<file path="src/rtl/wide_add_sequencer.sv">
// Multi-cycle wide adder: adds two WORDS x 64-bit operands one 64-bit word per
// cycle, least-significant word first, with the carry chained through a register.
module wide_add_sequencer #(
    parameter int unsigned WORDS = 4,
    parameter int unsigned CNT_W = 16
) (
    input  logic                  clk,
    input  logic                  rst,
    input  logic                  in_valid,
    output logic                  in_ready,
    input  logic [64*WORDS-1:0]   a,
    input  logic [64*WORDS-1:0]   b,
    input  logic                  c_in,
    input  logic                  abort,
    output logic                  out_valid,
    input  logic                  out_ready,
    output logic [64*WORDS-1:0]   sum,
    output logic                  c_out,
    output logic                  busy,
    output logic [CNT_W-1:0]      op_count
);

    localparam int unsigned W     = 64 * WORDS;
    localparam int unsigned IDX_W = $clog2(WORDS);
    localparam logic [IDX_W-1:0] LAST_IDX = IDX_W'(WORDS - 1);

    typedef enum logic [1:0] {
        IDLE,
        RUN,
        DONE
    } state_t;

    state_t           state;
    logic [W-1:0]     a_reg;
    logic [W-1:0]     b_reg;
    logic             carry;
    logic [IDX_W-1:0] idx;
    logic [64:0]      word_sum;

    // The single shared 64-bit add stage, steered by the word index.
    always_comb begin
        word_sum = {1'b0, a_reg[64*idx +: 64]} + {1'b0, b_reg[64*idx +: 64]} + 65'(carry);
    end

    assign in_ready = (state == IDLE);
    assign busy     = (state != IDLE);

    always_ff @(posedge clk or posedge rst) begin
        if (rst) begin
            state     <= IDLE;
            a_reg     <= '0;
            b_reg     <= '0;
            carry     <= 1'b0;
            idx       <= '0;
            sum       <= '0;
            c_out     <= 1'b0;
            out_valid <= 1'b0;
            op_count  <= '0;
        end else begin
            case (state)
                IDLE: begin
                    if (in_valid) begin
                        a_reg <= a;
                        b_reg <= b;
                        carry <= c_in;
                        idx   <= '0;
                        state <= RUN;
                    end
                end
                RUN: begin
                    if (abort) begin
                        state <= IDLE;
                    end else begin
                        sum[64*idx +: 64] <= word_sum[63:0];
                        carry             <= word_sum[64];
                        idx               <= idx + 1'b1;
                        if (idx == LAST_IDX) begin
                            c_out     <= word_sum[64];
                            out_valid <= 1'b1;
                            state     <= DONE;
                        end
                    end
                end
                DONE: begin
                    // abort wins over a simultaneous consume, so the count is left alone
                    if (abort) begin
                        out_valid <= 1'b0;
                        state     <= IDLE;
                    end else if (out_ready) begin
                        out_valid <= 1'b0;
                        if (op_count != '1) begin
                            op_count <= op_count + 1'b1;
                        end
                        state <= IDLE;
                    end
                end
                default: begin
                    state <= IDLE;
                end
            endcase
        end
    end

endmodule
</file>
<file path="config.mk">
export PLATFORM = ihp-sg13g2
export DESIGN_NAME = wide_add_sequencer
export DESIGN_NICKNAME = d
export VERILOG_FILES = /design/src/rtl/wide_add_sequencer.sv
export SDC_FILE = /design/constraint.sdc
export NUM_CORES = 2
export LEC_CHECK = 0
export BUFFER_PORTS_ARGS = -buffer_cell sg13g2_buf_2
export CORE_UTILIZATION = 45
export CTS_BUF_LIST = sg13g2_buf_2 sg13g2_buf_4 sg13g2_buf_8
export CTS_CLUSTER_DIAMETER = 60
export DETAILED_ROUTE_END_ITERATION = 10
export PLACE_DENSITY_LB_ADDON = 0.2
export SKIP_CTS_REPAIR_TIMING = 1
export SLEW_MARGIN = 20
export SYNTH_ARGS = -nofsm -noshare
export SYNTH_HDL_FRONTEND = slang
export SYNTH_SLANG_ARGS = --single-unit
</file>
<file path="constraint.sdc">
create_clock -name clk -period 21 [get_ports clk]
set_input_delay 0 -clock clk [delete_from_list [all_inputs] [get_ports clk]]
set_output_delay 0 -clock clk [all_outputs]
set_load 0.02 [all_outputs]
</file>
# Word level (Yosys, flattened, before mapping)
# Index checks and enable logic that the tools add are counted.
# totals
register_bits,791
word_cells,57
ramBits,0
latchBits,0
romBits,0
out_inout_bits,276
n_memories,0
# classes
mul,0
mux,18
n_bitwise,1
n_eq_ne,9
n_reduce_logical,11
magnitude_cmp,0
div,0
shift,4
n_addsub,5
# op_table
cell,count
variable part select 256 x 9 -> 64 bit,2
bitwise mux 256 bit,1
variable shift 64 x 34 -> 256 bit (first input constant),1
variable part select 64 x 34 -> 256 bit,1
adder 64 x 64 -> 65 bit,1
adder 65 x 1 -> 65 bit,1
negation 8 -> 34 bit,1
adder 16 x 1 -> 16 bit (second input constant),1
!= test 16 bit (second input constant),1
2-to-1 mux 2 bit,7
AND reduction 3 bit,3
AND reduction 4 bit,2
2-to-1 mux 1 bit,6
!= test 2 bit (second input constant),3
!= test 3 bit (second input constant),2
case mux 2 bit (3 select lines),1
nonzero test 2 bit,3
== test 2 bit (second input constant),2
case mux 1 bit (2 select lines),2
case mux 2 bit (2 select lines),1
AND reduction 2 bit,2
adder 2 x 1 -> 2 bit (second input constant),1
== test 2 x 1 -> 1 bit (second input constant),1
zero test 2 bit,1
inverter 1 bit,1

# Depth between registers and ports, before layout
# depth
depth_word,5
ltp_mapped,21
mapped_depth_nobuf,13

# Least setup slack after synthesis
# Ideal clock, no wire load.
# synth_path
kind,register -> register
from,register idx[1]
to,register sum[127]
setup_slack_ps,18426
t_arrival_ps,2448
setup_time_ps,126
path_buffers,9
stages_incl_launch_ff,20
cell_sequence,dfrbpq_1 > buf_8 > buf_16 > buf_8 > buf_8 > buf_4 > buf_4 > mux4_1 > o21ai_1 > buf_1 > a21oi_1 > a21o_1 > buf_2 > or3_1 > buf_4 > a221oi_1 > nor2_2 > a22oi_1 > xnor2_1 > o21ai_1
# synth_via
elab_chain_len,5
elab_cells_between_ends,8
classes_between,add/sub (3); shift (4); mux (1)
# synth_lines
element,line_no,rtl
from (decl),37,logic [IDX_W-1:0] idx;
from (signal assigned),76,idx <= idx + 1'b1;
variable part select 256 x 9 -> 64 bit,42,"word_sum = {1'b0, a_reg[64*idx +: 64]} + {1'b0, b_reg[64*idx +: 64]} + 65'(carry);"
adder 64 x 64 -> 65 bit,42,
adder 65 x 1 -> 65 bit,42,
variable part select 64 x 34 -> 256 bit,74,sum[64*idx +: 64] <= word_sum[63:0];
bitwise mux 256 bit (*),74,
"to (signal, indexed assignment)",74,
to (decl),17,"output logic [64*WORDS-1:0] sum,"
# Every way passes the cells marked *; elsewhere a longest branch is shown, timed or not.
# A chain may end at the register's enable or synchronous reset.

# Worst setup path in the final report
# layout_path
from,register idx[1]
to,register sum[255]
# Same word-level chain as after synthesis.

==> impl_results.md <==
* Slew at the pin closest to its max-slew limit at 0.605 ns
* Die ar. at 177000 um2
* Syn nets at 3457
* Largest net degree at the start of global routing at 17
* IO Port Bufs at 793
* # Taps at 0
* Final hold vios at 0
* First-pass GRT wire length at 229 mm
* DRT iter0 DRCs at 1557
* Final period util at 20.2%
* Slew Viols, Final at 0
* Via count at 28600
* Root Driver: buf_8
* Worst Path Required at 21.26 ns
* Min cycle time layout at 4.23 ns
* Initial antenna violation count at 0
* Die Y at 421 um
* Ant diodes at 0
* IO Count at 794
* Skew final at 0.0157 ns
* Top cells by count, synth: dfrbpq_1 (791), mux2_1 (520), o21ai_1 (334)
* Nets at 4981
* Area after DPL at 74300 um2
* Max-fanout violation count at 1
* Sequential share of the synthesized area at 57.8%
* Max H-tree Level at 4
* Post-route cell area at 86200 um2
* CORE AREA at 147000 um2
* First-pass DRT Iterations at 4
* Synth Area per Inst at 22.8 um2
* Max clock buf depth at 3
* Gr usage total at 11.6%
* Count of final setup violators at 0
* Final WL at 181 mm
* Post-DP HPWL at 137 mm
* WL/cell at 40.2 um
* Yosys warnings at 1
* Post-synth top area cell: dfrbpq_1
* Max Cap Viol at 0
* Share of cells above drive strength 1 at 21.3%
* Synth top area share at 57.8%
* FP Rows at 101
* Ranking of synthesized cells by area: dfrbpq_1 (58%), mux2_1 (14%), mux4_1 (7.2%)
* Fill cells at 7029
* Global route overflow at 0
* Post-synth cell types at 36
* Routed Antenna Nets at 0
* Post-Syn Area at 67100 um2
* Primary FF master, synth: dfrbpq_1
* Die width at 421 um
* Setup tns final at 0 ns
* Worst min path class: input pin to flip-flop
* Via density at 6.36
* DRC at 0
* Clock Latency Late Sink at 0.40 ns
* Critical Path Start Type: flip-flop
* Worst-path fanout max at 8
* Clock Sinks at 791
* TritonCTS Buffers at 129
* Area grow syn2layout at 28.5%
* Initial Util at 45.6%
* Crit Path Category: flip-flop to flip-flop
* GP Congestion at 0.602
* CTS tree: built
* Mapped Cells at 2939
* Failing checks: fanout limit
* Vias in the first global route at 27700
* Critical path data arrival time at 4.49 ns
* CTS clk-pin slew, worst paths at 0.03 ns
* Crit end category: flip-flop
* Slew headroom at 75.9%
* #FFs+latches synth at 791
* Run status: complete, but fails checks
* Top-count cell post-synth: dfrbpq_1
* RSZ-0062 raised after global routing: false
* Achievable Freq at 236 MHz
## final cells by class
| type | instances | area (um2) | area share [%] |
|---|---|---|---|
| repair buffers | 1649 | 18100 | 21.0 |
| flip-flops and latches | 791 | 38800 | 44.9 |
| clock inverters | 32 | 287 | 0.332 |
| multi-input cells | 1844 | 25700 | 29.8 |
| inverters | 48 | 263 | 0.305 |
| clock buffers | 134 | 3160 | 3.67 |
## worst max-delay path, cell delays in order (launching register included)
cell and delay [ns]:
dfrbpq_1 0.26, buf_1 0.27, buf_1 0.35, buf_1 0.32
buf_1 0.25, buf_1 0.34, mux4_1 0.40, xor2_1 0.16
and3_1 0.12, a221oi_1 0.27, and2_1 0.16, inv_1 0.06
or3_1 0.20, a221oi_1 0.29, nor2_2 0.11, a22oi_1 0.13
xnor2_1 0.26, o21ai_1 0.13
## logic make-up after synthesis
| group | synth area share (%) |
|---|---|
| AO/OA/AOI/OAI | 6.66 |
| XOR/XNOR | 3.07 |
| buffers and inverters | 3.98 |
| flip-flops | 57.8 |
| multiplexers | 21.3 |
| AND/OR/NAND/NOR | 7.24 |
## worst paths after layout
path,from,end,slack (ns),cells past startpoint
max reg2reg,idx[1],sum[255],16.77,17
min,a[112],a_reg[112],0.15,3
min in group asynchronous,rst,b_reg[57],0.23,3
max,idx[1],sum[255],16.77,17
max in group asynchronous,rst,sum[91],18.53,12
min reg2reg,sum[107],sum[107],0.28,2
## metrics by stage
| stage | hold WS (ns) | instances | setup WS, ns | utilization, % |
|---|---|---|---|---|
| after floorplan | 0.107 | 2939 | 7.54 | - |
| after global placement | 0.189 | 3814 | 16.89 | 50.5 |
| after detailed placement | 0.187 | 3814 | 16.75 | 50.5 |
| after CTS | -0.295 | 3980 | 16.73 | 52.8 |
| after global routing | 0.0539 | 4498 | 16.38 | 58.6 |
| final | 0.148 | 4498 | 16.77 | 58.6 |
## per-layer routing
layer	track usage, %	wire, um
Metal2	24.7	86700
Metal3	21.6	86600
Metal4	0.0985	7360
Metal5	0.00958	117
## cells in the final DEF (no fill, tap or decap)
master / instances
nor2_2: 3
nand3b_1: 2
buf_1: 338
xor2_1: 47
or2_1: 28
dfrbpq_1: 791
buf_8: 134
nor4_1: 5
mux4_1: 127
o21ai_1: 334
inv_4: 9
inv_1: 59
xnor2_1: 95
and3_1: 11
nor4_2: 3
inv_2: 8
nor3_1: 41
or3_1: 6
buf_2: 793
a22oi_1: 14
a21oi_1: 56
nand3_1: 31
a221oi_1: 27
inv_8: 4
mux2_1: 520
nor3_2: 2
a21o_1: 29
nand2_1: 315
nand2b_1: 17
nand4_1: 11
and4_1: 1
nor2_1: 70
nor2b_1: 13
nor2b_2: 1
dlygate4sd3_1: 518
a21oi_2: 1
and2_1: 34
Power is left out: the tool's default activity adds up to more than one toggle a clock period on the data nets, which glitch-free logic cannot reach.
